### src/rtl/mips_pkg.sv
// Shared MIPS types: mul/div operation encoding and the mul/div FSM states.
package mips_pkg;

  localparam int MULDIV_OP_WIDTH = 2;

  typedef enum logic [MULDIV_OP_WIDTH-1:0] {
    MD_MULT  = 2'd0,
    MD_MULTU = 2'd1,
    MD_DIV   = 2'd2,
    MD_DIVU  = 2'd3
  } muldiv_op_e;

  typedef enum logic [1:0] {
    IDLE   = 2'd0,
    RUN    = 2'd1,
    FINISH = 2'd2
  } muldiv_state_e;

  function automatic logic op_is_div(input muldiv_op_e op);
    return (op == MD_DIV) || (op == MD_DIVU);
  endfunction

  function automatic logic op_is_signed(input muldiv_op_e op);
    return (op == MD_MULT) || (op == MD_DIV);
  endfunction

endpackage

### src/rtl/mips_muldiv_unit_if.sv
// Controller <-> mul/div unit bundle: operation launch, MTHI/MTLO writes, HI/LO and status.
// Handshake: start is taken only when busy=0; busy stays high until the result is written,
// then done pulses for one cycle with HI/LO already updated. abort drops an in-flight op.
interface mips_muldiv_if
  import mips_pkg::*;
#(
  parameter int XLEN = 32
);
  logic             start;
  muldiv_op_e       op;
  logic [XLEN-1:0]  operand_a;
  logic [XLEN-1:0]  operand_b;
  logic             abort;
  logic             hi_write;
  logic             lo_write;
  logic [XLEN-1:0]  wr_data;
  logic             busy;
  logic             done;
  logic             div_by_zero;
  logic [XLEN-1:0]  hi_reg;
  logic [XLEN-1:0]  lo_reg;

  modport master (
    output start, op, operand_a, operand_b, abort, hi_write, lo_write, wr_data,
    input  busy, done, div_by_zero, hi_reg, lo_reg
  );

  modport slave (
    input  start, op, operand_a, operand_b, abort, hi_write, lo_write, wr_data,
    output busy, done, div_by_zero, hi_reg, lo_reg
  );
endinterface

### src/rtl/mips_div_step.sv
// One restoring-division iteration: shift the next dividend bit into the partial
// remainder and subtract the divisor when it fits.
module mips_div_step #(
  parameter int XLEN = 32
) (
  input  logic [XLEN-1:0] rem_in,
  input  logic            dividend_bit,
  input  logic [XLEN-1:0] divisor,
  output logic [XLEN-1:0] rem_out,
  output logic            q_bit
);
  logic [XLEN:0] shifted;

  // The true difference always fits XLEN bits, so the subtract can be done modulo 2^XLEN.
  always_comb begin
    shifted = {rem_in, dividend_bit};
    q_bit   = (shifted >= {1'b0, divisor});
    rem_out = q_bit ? (shifted[XLEN-1:0] - divisor) : shifted[XLEN-1:0];
  end
endmodule

### src/rtl/mips_muldiv_unit.sv
// Multi-cycle MULT/MULTU/DIV/DIVU unit with its own HI/LO pair.
// Optional MULDIV_FAST_MULT_EN: multiplies use a single-cycle multiplier and skip RUN.
module mips_muldiv_unit
  import mips_pkg::*;
#(
  parameter int XLEN = 32
) (
  input  logic          clk,
  input  logic          rst_n,
  mips_muldiv_if.slave  md,
  output muldiv_state_e state_dbg
);
  localparam int CNT_W = $clog2(XLEN + 1);
`ifdef MULDIV_FAST_MULT_EN
  localparam bit FAST_MULT = 1'b1;
`else
  localparam bit FAST_MULT = 1'b0;
`endif

  muldiv_state_e   state_q, state_d;
  logic [CNT_W-1:0] cnt_q;
  // opnd_q: multiplicand or divisor. acc_hi_q/acc_lo_q: product halves, or remainder/quotient.
  logic [XLEN-1:0] opnd_q, acc_hi_q, acc_lo_q;
  logic [XLEN-1:0] hi_q, lo_q;
  logic            is_div_q, neg_q, neg_rem_q;
  logic            done_q, dbz_q;

  logic [XLEN-1:0] a_abs, b_abs;
  logic            op_signed;
  logic [XLEN:0]   mul_sum;
  logic [XLEN-1:0] div_rem;
  logic            div_qbit;
  logic [2*XLEN-1:0] prod_raw, prod_fix;
  logic [XLEN-1:0] quot_fix, rem_fix;
  logic            div_zero;

  function automatic logic [XLEN-1:0] abs_v(input logic [XLEN-1:0] v);
    return v[XLEN-1] ? -v : v;
  endfunction

  mips_div_step #(.XLEN(XLEN)) u_div_step (
    .rem_in       (acc_hi_q),
    .dividend_bit (acc_lo_q[XLEN-1]),
    .divisor      (opnd_q),
    .rem_out      (div_rem),
    .q_bit        (div_qbit)
  );

  always_comb begin
    op_signed = op_is_signed(md.op);
    a_abs     = op_signed ? abs_v(md.operand_a) : md.operand_a;
    b_abs     = op_signed ? abs_v(md.operand_b) : md.operand_b;
    // Shift-add: add the multiplicand when the current multiplier LSB is set.
    mul_sum   = {1'b0, acc_hi_q} + (acc_lo_q[0] ? {1'b0, opnd_q} : {(XLEN+1){1'b0}});
  end

  always_comb begin
`ifdef MULDIV_FAST_MULT_EN
    prod_raw = {{XLEN{1'b0}}, opnd_q} * {{XLEN{1'b0}}, acc_lo_q};
`else
    prod_raw = {acc_hi_q, acc_lo_q};
`endif
    prod_fix = neg_q ? -prod_raw : prod_raw;
    div_zero = (opnd_q == '0);
    quot_fix = div_zero ? '1 : (neg_q ? -acc_lo_q : acc_lo_q);
    // With a zero divisor the remainder path ends holding |a|, so this restores operand_a.
    rem_fix  = neg_rem_q ? -acc_hi_q : acc_hi_q;
  end

  always_comb begin
    state_d = state_q;
    case (state_q)
      IDLE: begin
        if (md.start) begin
          if (FAST_MULT && !op_is_div(md.op)) state_d = FINISH;
          else                                state_d = RUN;
        end
      end
      RUN: begin
        if (md.abort)                    state_d = IDLE;
        else if (cnt_q == CNT_W'(1))     state_d = FINISH;
      end
      FINISH:  state_d = IDLE;
      default: state_d = IDLE;
    endcase
  end

  always_ff @(posedge clk or negedge rst_n) begin
    if (!rst_n) state_q <= IDLE;
    else        state_q <= state_d;
  end

  always_ff @(posedge clk or negedge rst_n) begin
    if (!rst_n) begin
      cnt_q     <= '0;
      opnd_q    <= '0;
      acc_hi_q  <= '0;
      acc_lo_q  <= '0;
      hi_q      <= '0;
      lo_q      <= '0;
      is_div_q  <= 1'b0;
      neg_q     <= 1'b0;
      neg_rem_q <= 1'b0;
      done_q    <= 1'b0;
      dbz_q     <= 1'b0;
    end else begin
      done_q <= 1'b0;
      case (state_q)
        IDLE: begin
          if (md.hi_write) hi_q <= md.wr_data;
          if (md.lo_write) lo_q <= md.wr_data;
          if (md.start) begin
            is_div_q  <= op_is_div(md.op);
            neg_q     <= op_signed & (md.operand_a[XLEN-1] ^ md.operand_b[XLEN-1]);
            neg_rem_q <= op_signed & op_is_div(md.op) & md.operand_a[XLEN-1];
            opnd_q    <= op_is_div(md.op) ? b_abs : a_abs;
            acc_lo_q  <= op_is_div(md.op) ? a_abs : b_abs;
            acc_hi_q  <= '0;
            cnt_q     <= CNT_W'(XLEN);
          end
        end
        RUN: begin
          if (md.abort) begin
            cnt_q <= '0;
          end else begin
            cnt_q <= cnt_q - CNT_W'(1);
            if (is_div_q) begin
              acc_hi_q <= div_rem;
              acc_lo_q <= {acc_lo_q[XLEN-2:0], div_qbit};
            end else begin
              acc_hi_q <= mul_sum[XLEN:1];
              acc_lo_q <= {mul_sum[0], acc_lo_q[XLEN-1:1]};
            end
          end
        end
        FINISH: begin
          if (!md.abort) begin
            done_q <= 1'b1;
            if (is_div_q) begin
              hi_q  <= rem_fix;
              lo_q  <= quot_fix;
              dbz_q <= div_zero;
            end else begin
              hi_q  <= prod_fix[2*XLEN-1:XLEN];
              lo_q  <= prod_fix[XLEN-1:0];
              dbz_q <= 1'b0;
            end
          end
        end
        default: ;
      endcase
    end
  end

  assign md.busy        = (state_q != IDLE);
  assign md.done        = done_q;
  assign md.div_by_zero = dbz_q;
  assign md.hi_reg      = hi_q;
  assign md.lo_reg      = lo_q;
  assign state_dbg      = state_q;

endmodule

### src/flat_wrapper.sv
// flat-port wrapper written by rule: the top's interface ports become plain ports
module mips_muldiv_unit_flat import mips_pkg::*;
#(
  parameter int XLEN = 32
)
  (clk, rst_n, state_dbg, md_start, md_op, md_operand_a, md_operand_b, md_abort, md_hi_write, md_lo_write, md_wr_data, md_busy, md_done, md_div_by_zero, md_hi_reg, md_lo_reg);
  mips_muldiv_if #(.XLEN(XLEN)) md_i ();
  input  logic clk;
  input  logic rst_n;
  output muldiv_state_e state_dbg;
  input wire logic [$bits(md_i.start)-1:0] md_start;
  input wire logic [$bits(md_i.op)-1:0] md_op;
  input wire logic [$bits(md_i.operand_a)-1:0] md_operand_a;
  input wire logic [$bits(md_i.operand_b)-1:0] md_operand_b;
  input wire logic [$bits(md_i.abort)-1:0] md_abort;
  input wire logic [$bits(md_i.hi_write)-1:0] md_hi_write;
  input wire logic [$bits(md_i.lo_write)-1:0] md_lo_write;
  input wire logic [$bits(md_i.wr_data)-1:0] md_wr_data;
  output wire logic [$bits(md_i.busy)-1:0] md_busy;
  output wire logic [$bits(md_i.done)-1:0] md_done;
  output wire logic [$bits(md_i.div_by_zero)-1:0] md_div_by_zero;
  output wire logic [$bits(md_i.hi_reg)-1:0] md_hi_reg;
  output wire logic [$bits(md_i.lo_reg)-1:0] md_lo_reg;
  assign md_i.start = md_start;
  assign md_i.op = md_op;
  assign md_i.operand_a = md_operand_a;
  assign md_i.operand_b = md_operand_b;
  assign md_i.abort = md_abort;
  assign md_i.hi_write = md_hi_write;
  assign md_i.lo_write = md_lo_write;
  assign md_i.wr_data = md_wr_data;
  assign md_busy = md_i.busy;
  assign md_done = md_i.done;
  assign md_div_by_zero = md_i.div_by_zero;
  assign md_hi_reg = md_i.hi_reg;
  assign md_lo_reg = md_i.lo_reg;
  mips_muldiv_unit #(.XLEN(XLEN)) u_core (.clk(clk), .rst_n(rst_n), .md(md_i), .state_dbg(state_dbg));
endmodule
### config.mk
export PLATFORM = asap7
export DESIGN_NAME = mips_muldiv_unit_flat
export DESIGN_NICKNAME = d
export VERILOG_FILES = /design/src/rtl/mips_pkg.sv /design/src/rtl/mips_muldiv_unit_if.sv /design/src/rtl/mips_div_step.sv /design/src/rtl/mips_muldiv_unit.sv /design/src/flat_wrapper.sv
export SDC_FILE = /design/constraint.sdc
export NUM_CORES = 1
export LEC_CHECK = 0
export ABC_AREA = 1
export BUFFER_PORTS_ARGS = -buffer_cell BUFx4_ASAP7_75t_R
export CAP_MARGIN = 20
export CORE_MARGIN = 1
export CORE_UTILIZATION = 39
export CORNER = BC
export DETAILED_ROUTE_END_ITERATION = 7
export PLACE_DENSITY = 0.58
export SYNTH_ARGS = -nofsm -noshare
export SYNTH_HDL_FRONTEND = slang
export SYNTH_SLANG_ARGS = --single-unit
### constraint.sdc
# times in ps, capacitances in fF
create_clock -name clk -period 300 [get_ports clk]
set_input_delay 60 -clock clk [delete_from_list [all_inputs] [get_ports clk]]
set_output_delay 60 -clock clk [all_outputs]
set_load 2 [all_outputs]
==> metrics, run 1 <==
Req. time, crit path 344 ps; Final WS setup -2.434 ps; Core Util, Final roughly 46%; GPL Wtd Cong 0.6484; power density over the cells 35490 mW/mm^2; Final Hold Viols 0; dpl cells around 3400; Worst EP arrival 346 ps; Multi-input gate area 224.6 sq um; Clock Tree Root BUFx8; Vias/cell 7.773; synthesized instance count 2808; # DRC 0; wire per inst 2.936 um; CTS tree done; Port Buffers roughly 170; diode count 0; Die H 30.67 um; IO Count 173; pre-CTS setup slack -2.882 ps; Worst-Margin Slew 202.4 ps; DP Wirelength 8642 um; H-tree level count 4; synth warn 1; Core ar. 811.4 sq um; routed wire length 10340 um; die area 940.3 sq um; Yosys reg bits 173; crit path time final 302.4 ps; clock slew at reported path FFs 12 ps; cts bufs inserted 17; DR pass1 iterations 6; Leak ~230 nW; crit path kind reg2reg; CTS sink cnt between 150 and 200; Hold Path Class in2reg; Setup crit start kind flop; critical path fanouts, max 8; first-pass GRT wire length 14850 um; period utilization 100.8%; run status finished with violations; Max-Cap Viols 0; total gr overflow 0; share of layout cells above drive strength 1 31.84%; # rows 105; worst skew pair latency 66 ps; post-route cell area between 300 and 400 sq um; prevailing post-synth register cell DFFASRHQNx1; FMAX ~3300 MHz; Max VDD drop 12.23 mV; Hold Slack between 10 and 15 ps; Layout Cells excl Fill 3523; area delta synth->final 16.22%; clk buf depth 2; initial drt markers 455; gr usage total a little over an eighth; Mapped Area 320.5 sq um; register area approximately 66 sq um; Mean Syn Cell Area about 0.11 sq um; antenna-violating nets left 0; sequential area share after synthesis 20.46%; failing checks negative setup slack; fill count 4325; CP endpoint kind flop; synth unique cells between 40 and 50; top post-synthesis cells by area DFFASRHQNx1, AOI21x1, OAI21x1, NOR2x1, NAND2x1; DP Area approximately 360 sq um; Initial Utilization about two fifths; die extent in x 30.67 um; RSZ-0062 raised after global routing true; largest net degree at the start of global routing 66; vias in the first global route between 20000 and 25000; largest area contributor in the netlist DFFASRHQNx1; nets around 3400; Clock Skew 10.53 ps; count leader, synth INVx1; ys async rst share 100.0%; top cells by count, synth INVx1, NOR2x1, NAND2x1; count of pins over their slew limit 0; Final setup violation count 3; setup_tns -4.227 ps; PnR Total Power 13.22 mW; max_slew headroom 36.76%; share of the synthesized area in the top cell type 20.46%; Via Count 27386
[where the power goes]
| part | leakage (nW) | internal, mW | switching [mW] | total, mW |
|---|---|---|---|---|
| sequential | 20.2 | 1.46 | 0.473 | 1.94 |
| combinational | 200 | 4.42 | 5.84 | 10.3 |
| clock | 6.81 | 0.561 | 0.469 | 1.03 |
[worst max-delay path, cell delays in order (launching register included)]
cell	delay, ps
DFFASRHQNx1	46
BUFx6f	20
BUFx12f	15
INVx8	10
BUFx6f	16
AND3x1	20
NOR2x1	11
NAND2x1	16
OAI21x1	11
AOI21x1	21
BUFx3	19
INVx1	7
OAI21x1	10
NAND3x1	9
AOI21x1	12
AOI21x1	12
OAI21x1	11
[path summary, 6_finish.rpt]
kind                                            startpoint                          endpoint  slack [ps]  cells past startpoint
setup / recovery            u_core.acc_lo_q[0]$_DFFE_PN0P_   u_core.acc_hi_q[27]$_DFFE_PN0P_          -2                     16
hold / removal                              md_wr_data[14]  u_core.md.hi_reg[14]$_DFFE_PN0P_          11                      3
setup reg to reg            u_core.acc_lo_q[0]$_DFFE_PN0P_   u_core.acc_hi_q[27]$_DFFE_PN0P_          -2                     16
hold reg to reg            u_core.acc_hi_q[31]$_DFFE_PN0P_   u_core.acc_hi_q[31]$_DFFE_PN0P_          39                      1
max in group asynchronous                            rst_n   u_core.acc_lo_q[17]$_DFFE_PN0P_         189                      3
min in group asynchronous                            rst_n  u_core.md.hi_reg[25]$_DFFE_PN0P_          12                      2
[timing repair]
item                                    4_1_cts  5_1_grt
pin swaps                                    11       55
resized for setup                             9       38
gates cloned                                  2        0
setup buffers                                12       28
endpoints found under the setup margin       17       29
endpoints found under the hold margin         0        1
hold buffers                                  0        1
[per-layer routing]
metal	up-vias	GRT usage [%]	wire, um
M1	9899	-	-
M2	15510	30.46	3851
M3	1799	27.50	5228
M4	178	3.277	1056
M5	0	2.018	208
M6	0	0	0
M7	-	0	0
[placed cells by master (no fill, tap or decap), types with 145 or more instances in the layout]
cell type	n
INVx1	368
NOR2x1	284
AOI21x1	246
NAND2x1	238
OAI21x1	235
AO21x1	230
BUFx3	208
DFFASRHQNx1	173
TIEHIx1	173
BUFx4	172
AND2x2	153
OA21x2	145
[final cells by class]
cell class              count  area share [%]
inverters                 398           4.831
flip-flops and latches    173           17.61
clock buffers              18           1.445
well taps                 263           2.059
repair buffers            409           10.75
multi-input cells        2075           60.30
clock inverters            14          0.9787
tie cells                 173           2.032
[kinds of logic (layout without fill, tap and decap cells)]
| kind of cell | after synthesis | after routing | synth area share, % |
|---|---|---|---|
| compound gates | 959 | 959 | 33.08 |
| simple gates | 959 | 959 | 28.60 |
| buf+inv | 559 | 839 | 9.964 |
| flops | 173 | 173 | 20.46 |
| xor+xnor | 152 | 152 | 7.630 |
| fa+ha+maj | 5 | 5 | 0.2502 |
| other cells | 1 | 173 | 0.01365 |
Power figures use the tool's default switching activity.
==> inputs of run 2 (changes only) <==
ABC_AREA = 0   (was 1)
==> run 2 against run 1 <==
  * The flow still finishes with violations (negative setup slack)
  * Combinational power decreased by 19%
  * Global-route usage up 0.12 points
  * Non-clock buffer count grew 190
  * First-iteration DRC count grew 32%
  * Largest cell class unchanged
==> metrics, run 2 <==
run status finished with violations (unchanged); failing checks negative setup slack (unchanged); Initial Utilization 39.23% (was 39.50%); antenna-violating nets left 0 (unchanged); count leader, synth AO21x1 (was INVx1); GPL Wtd Cong 0.6462 (was 0.6484); pre-CTS setup slack -48.62 ps (was -2.882 ps); top cells by count, synth AO21x1, XNOR2x2, INVx1 (was INVx1, NOR2x1, NAND2x1); count of pins over their slew limit 0 (unchanged); clk buf depth 2 (unchanged); most frequent cells in the layout BUFx3, AO21x1, XNOR2x2 (was INVx1, NOR2x1, AOI21x1); largest area contributor in the netlist DFFASRHQNx1 (unchanged); CP endpoint kind flop (unchanged); sequential area share after synthesis 23.83% (was 20.46%); period utilization 113.0% (was 100.8%); crit path kind reg2reg (unchanged); Mean Syn Cell Area 0.1228 sq um (was 0.1141 sq um); die area 816.0 sq um (was 940.3 sq um); wire per inst 2.951 um (was 2.936 um); vias in the first global route 21931 (was 23867); FMAX 2949 MHz (was 3307 MHz); wire length on M3 4538 um (was 5228 um); synth unique cells 44 (was 48); Die H 28.57 um (was 30.67 um); setup_tns -680.8 ps (was -4.227 ps); Worst EP arrival 387 ps (was 346 ps); worst skew pair latency 68 ps (was 66 ps); crit path time final 339.1 ps (was 302.4 ps); gr usage total 13.20% (was 13.08%); Final setup violation count 32 (was 3); most used cell, CP AO21x1; total gr overflow 0 (unchanged); Core ar. 701.6 sq um (was 811.4 sq um); routed wire length 9199 um (was 10340 um); Max VDD drop 10.16 mV (was 12.23 mV); Leak 234.0 nW (was 226.6 nW); Req. time, crit path 348 ps (was 344 ps); # DRC 0 (unchanged); Worst path top cell family by delay compound AO/OA/AOI/OAI gates (was buffers and inverters); # rows 98 (was 105); synthesized instance count 2241 (was 2808); DR pass1 iterations 4 (was 6); Via Count 24924 (was 27386); Hold Path Class in2async (was in2reg); IO Count 173 (unchanged); power density over the cells 32030 mW/mm^2 (was 35490 mW/mm^2); diode count 0 (unchanged); critical path fanouts, max 7 (was 8); Core Util, Final 49.50% (was 45.90%); Clock Tree Root BUFx8 (unchanged); Port Buffers 172 (unchanged); Setup crit start kind flop (unchanged); max_slew headroom 54.98% (was 36.76%); nets 2964 (was 3353); CP Buf/Inv Count 2 (was 6); DP Wirelength 7332 um (was 8642 um); M4 wire len 1073 um (was 1056 um); H-tree level count 4 (unchanged); max incr delay on CP 46 ps (about the same); crit-path cells BUFx6f, BUFx3, NOR2x1, XNOR2x2, AO32x1, OA211x2, OR4x1, AND3x2, AO21x1, AO21x1, XOR2x2, AO222x2 (was BUFx6f, BUFx12f, INVx8, BUFx6f, AND3x1, NOR2x1, NAND2x1, OAI21x1, AOI21x1, BUFx3, INVx1, OAI21x1, NAND3x1, AOI21x1, AOI21x1, OAI21x1); cts bufs inserted 17 (unchanged); initial drt markers 599 (was 455); Final WS setup -39.13 ps (was -2.434 ps); RSZ-0062 raised after global routing true (unchanged); Final Hold Viols 0 (unchanged); commonest non-fill, non-tap cell in the layout BUFx3 (was INVx1); ys async rst share 100.0% (unchanged); largest net degree at the start of global routing 64 (was 66); share of the synthesized area in the top cell type 23.83% (was 20.46%); Mapped Area 275.3 sq um (was 320.5 sq um); Yosys reg bits 173 (unchanged); Worst-Margin Slew 144.1 ps (was 202.4 ps); synth warn 1 (unchanged); share of layout cells above drive strength 1 51.62% (was 31.84%); prevailing post-synth register cell DFFASRHQNx1 (unchanged); slowest CP cell DFFASRHQNx1 (unchanged); first-pass GRT wire length 13260 um (was 14850 um); Vias/cell 7.996 (was 7.773); wire length on M2 3343 um (was 3851 um); CTS tree done (unchanged); Max-Cap Viols 0 (unchanged); CTS sink cnt 173 (unchanged); Hold Slack 2.167 ps (was 11.16 ps); Clock Skew 11.70 ps (was 10.53 ps); top post-synthesis cells by area DFFASRHQNx1, XNOR2x2, AO21x1, OA211x2, AND2x2 (was DFFASRHQNx1, AOI21x1, OAI21x1, NOR2x1, NAND2x1); die extent in x 28.57 um (was 30.67 um); clock slew at reported path FFs 13 ps (was 12 ps); area delta synth->final 26.17% (was 16.22%)
==> run 2: through the flow <==
stage | std cells | instance area [sq um] | total power, mW
after floorplan | 2413 | 283.9 | 7.552
after global placement | 3041 | 330.8 | 9.602
after detailed placement | 3041 | 330.8 | 9.644
after CTS | 3106 | 344.9 | 10.95
after global routing | 3117 | 347.3 | 11.42
final | 3117 | 347.3 | 11.12
==> run 2: path summary, 6_finish.rpt <==
check / startpoint / to / slack, ps / cells past startpoint
max: u_core.acc_lo_q[0]$_DFFE_PN0P_ / u_core.acc_hi_q[30]$_DFFE_PN0P_ / -39 / 12
min: rst_n / u_core.md.lo_reg[26]$_DFFE_PN0P_ / 2 / 1
max reg2reg: u_core.acc_lo_q[0]$_DFFE_PN0P_ / u_core.acc_hi_q[30]$_DFFE_PN0P_ / -39 / 12
min reg2reg: u_core.md.lo_reg[21]$_DFFE_PN0P_ / u_core.md.lo_reg[21]$_DFFE_PN0P_ / 39 / 1
max in group asynchronous: rst_n / u_core.opnd_q[29]$_DFFE_PN0P_ / 197 / 2
min in group clk: md_wr_data[26] / u_core.md.hi_reg[26]$_DFFE_PN0P_ / 24 / 3
==> run 2: final cells by class <==
cell class                      instances  area (sq um)
Fill cell                            3761         354.3
Multi-Input combinational cell       1711         191.8
Sequential cell                       173         65.58
Timing Repair Buffer                  599         58.39
Inverter                              183         8.092
Tie cell                              173         7.567
Tap cell                              246         7.173
Clock buffer                           17         5.307
Clock inverter                         15         3.353
==> run 2: layer usage <==
metal | GRT usage (%) | share of wire [%]
M5 | 2.778 | 2.6
M6 | 0 | 0.011
M2 | 31.05 | 36
M7 | 0 | 0
M3 | 27.08 | 49
M4 | 3.217 | 12
==> run 2: where the power goes <==
part	internal [mW]	switching (mW)	total, mW
registers	1.37	0.313	1.68
logic	4.68	3.71	8.39
clock network	0.564	0.484	1.05
==> run 2: what timing repair did <==
action / in CTS / in global routing
hold buffers: 0 / 0
pin swaps: 54 / 53
setup buffers: 32 / 11
resized for setup: 45 / 20
cloned: 3 / 0
setup endpoints to repair: 45 / 62
==> run 2: cell families (layout without fill, tap and decap cells) <==
group	after synthesis	count (layout)	share of synthesized area, %
AO/OA/AOI/OAI	736	736	29.28
AND/OR/NAND/NOR	679	679	22.35
buffers and inverters	356	814	7.543
XOR/XNOR	266	266	15.50
flip-flops	173	173	23.83
adder cells (fa/ha/maj)	30	30	1.483
other	1	173	0.01589
==> inputs of run 3 (changes only) <==
BUFFER_PORTS_ARGS = -buffer_cell BUFx2_ASAP7_75t_R   (was -buffer_cell BUFx4_ASAP7_75t_R)
CTS_CLUSTER_DIAMETER = 8   (was not set)
TNS_END_PERCENT = 5   (was not set)
==> run 3 against run 2 <==
  * Global-route usage fell by 0.35 points
  * Count of clock-buffer cells in the layout rose by 3
  * Via count down 1.5%
  * Routed wire length down 3.2%
  * First-iteration DRC count increased by 9.2%
  * The flow still finishes with violations (negative setup slack)
  * Die area unchanged
  * Sequential power about the same
  * Setup slack worse by 6.6 ps
  * Critical endpoint unchanged
==> metrics, run 3 (synthesized netlist as in run 2, its figures left out) <==
crit path kind reg2reg (unchanged); IO Count 173 (unchanged); failing checks negative setup slack (unchanged); H-tree level count 4 (unchanged); PnR Total Power 10.58 mW (was 11.12 mW); die extent in x 28.57 um (unchanged); initial drt markers 654 (was 599); clk buf depth 2 (unchanged); M3 usage 25.82% (was 27.08%); Clk pwr share 9.8% (was 9.4%); Worst-Margin Slew 154.6 ps (was 144.1 ps); GR Layer Usage M4 3.269% (was 3.217%); Vias/cell 8.031 (was 7.996); post-route cell area 334.1 sq um (was 347.3 sq um); wire length on M3 4316 um (was 4538 um); first-pass GRT wire length 12930 um (was 13260 um); wire per inst 2.912 um (was 2.951 um); power density over the cells 31650 mW/mm^2 (was 32030 mW/mm^2); Comb power frac 74.3% (was 75.4%); CTS tree done (unchanged); Reg power frac 15.9% (was 15.1%); CTS sink cnt 173 (unchanged); M4 wire len 1059 um (was 1073 um); diode count 0 (unchanged); Via Count 24551 (was 24924); cts bufs inserted 17 (unchanged); RSZ-0062 raised after global routing true (unchanged); gr usage total 12.84% (was 13.20%); vias in the first global route 21414 (was 21931); Port Buffers 172 (unchanged); Core ar. 701.6 sq um (unchanged); # rows 98 (unchanged); area delta synth->final 21.38% (was 26.17%); clock slew at reported path FFs 12 ps (was 13 ps); wire length on M2 3313 um (was 3343 um); max_slew headroom 51.70% (was 54.98%); Reg2Reg Launch Point u_core.acc_lo_q[0]$_DFFE_PN0P_ (unchanged); Max VDD drop 8.650 mV (was 10.16 mV); routed wire length 8903 um (was 9199 um); CP endpoint kind flop (unchanged); Final setup violation count 33 (was 32); run status finished with violations (unchanged); Req. time, crit path 343 ps (was 348 ps); Clock Tree Root BUFx8 (unchanged); commonest non-fill, non-tap cell in the layout BUFx3 (unchanged); DR pass1 iterations 5 (was 4); nets 2905 (was 2964); FMAX 2893 MHz (was 2949 MHz); Sw Share 40.90% (was 40.52%); P_sw 4.325 mW (was 4.507 mW); crit-path cells BUFx6f, BUFx10, NOR2x1, XNOR2x2, AO32x1, AO21x1, OR4x1, AND3x2, AO21x1, AO21x1, XOR2x2, AO222x2 (was BUFx6f, BUFx3, NOR2x1, XNOR2x2, AO32x1, OA211x2, OR4x1, AND3x2, AO21x1, AO21x1, XOR2x2, AO222x2); critical path startpoint u_core.acc_lo_q[0]$_DFFE_PN0P_ (unchanged); # DRC 0 (unchanged); most used cell, CP AO21x1 (unchanged); share of layout cells above drive strength 1 49.88% (was 51.62%); DP Area 323.7 sq um (was 330.8 sq um); Clock Skew 19.05 ps (was 11.70 ps); Worst path top cell family by delay compound AO/OA/AOI/OAI gates (unchanged); Final Hold Viols 0 (unchanged); internal power 6.251 mW (was 6.615 mW); Setup crit start kind flop (unchanged); count of pins over their slew limit 0 (unchanged); GPL Wtd Cong 0.6399 (was 0.6462); Worst EP arrival 388 ps (was 387 ps); die area 816.0 sq um (unchanged); most frequent cells in the layout BUFx3, AO21x1, XNOR2x2 (unchanged); most crowded layer after global routing M2 (unchanged); largest net degree at the start of global routing 86 (was 64); Initial Utilization 39.23% (unchanged); Max-Cap Viols 0 (unchanged); Die H 28.57 um (unchanged); slowest CP cell DFFASRHQNx1 (unchanged); GR Layer Usage M2 30.81% (was 31.05%); crit path time final 345.7 ps (was 339.1 ps); Hold Path Class in2async (unchanged); Final WS setup -45.68 ps (was -39.13 ps); antenna-violating nets left 0 (unchanged); CP Buf/Inv Count 2 (unchanged); max incr delay on CP 46 ps (about the same); period utilization 115.2% (was 113.0%); DP Wirelength 7228 um (was 7332 um); Leak 219.6 nW (was 234.0 nW); worst skew pair latency 74 ps (was 68 ps); critical path fanouts, max 26 (was 7); total gr overflow 0 (unchanged)
-- run 3: area by class of cell --
type                    instances  area, sq um
tie cells                     173        7.567
flip-flops and latches        173        65.58
fillers                      3758        367.4
inverters                     183        8.063
repair buffers                540        47.25
clock buffers                  20        5.788
clock inverters                11        2.799
well taps                     246        7.173
multi-input cells            1711        189.9
-- run 3: worst register-to-register path: stages, from the launching register on --
cell,delay (ps)
DFFASRHQNx1,46
BUFx6f,20
BUFx10,27
NOR2x1,32
XNOR2x2,29
AO32x1,25
AO21x1,22
OR4x1,25
AND3x2,17
AO21x1,21
AO21x1,18
XOR2x2,24
AO222x2,17
-- run 3: repair_timing --
action	4_1_cts	5_1_grt
setup buffers	5	0
cloned	0	0
resized for setup	24	2
setup endpoints to repair	52	40
hold buffers	0	0
pin swaps	37	8
hold endpoints to repair	0	0
-- run 3: path summary, 6_finish.rpt --
kind / slack (ps) / to / cells past startpoint
setup / recovery: -46 / u_core.acc_hi_q[30]$_DFFE_PN0P_ / 12
hold / removal: 1 / u_core.md.hi_reg[1]$_DFFE_PN0P_ / 1
setup reg to reg: -46 / u_core.acc_hi_q[30]$_DFFE_PN0P_ / 12
hold reg to reg: 38 / u_core.md.lo_reg[21]$_DFFE_PN0P_ / 1
max in group asynchronous: 199 / u_core.acc_hi_q[13]$_DFFE_PN0P_ / 2
min in group clk: 16 / u_core.md.hi_reg[26]$_DFFE_PN0P_ / 3
-- run 3: power by group through the flow --
stage	Clock, mW	Sequential, mW	Combinational [mW]
detailed placement	0	1.69	7.72
finish	1.04	1.68	7.86
floorplan	0	1.62	5.91
global placement	0	1.69	7.69
CTS	1.04	1.68	7.80
global route	1.08	1.70	8.10
-- run 3: per-layer routing --
layer / vias to the layer above / part of all wire (%)
M1: 8810 / -
M2: 13742 / 37
M3: 1806 / 48
M4: 183 / 12
M5: 6 / 2.2
M6: 4 / 0.022
M7: - / 0.11
-- run 3: through the flow --
stage	instances	utilization, %	setup slack (ps)	setup TNS [ps]	hold WS, ps
after CTS	3057	47.61	-32.21	-558.5	9.029
after global routing	3057	47.62	-44.62	-930.3	1.714
final	3057	47.62	-45.68	-815.7	1.201
after global placement	3021	46.13	-57.28	-1267	37.98
after floorplan	2413	-	-54.87	-1156	36.90
after detailed placement	3021	46.13	-58.83	-1373	38.22
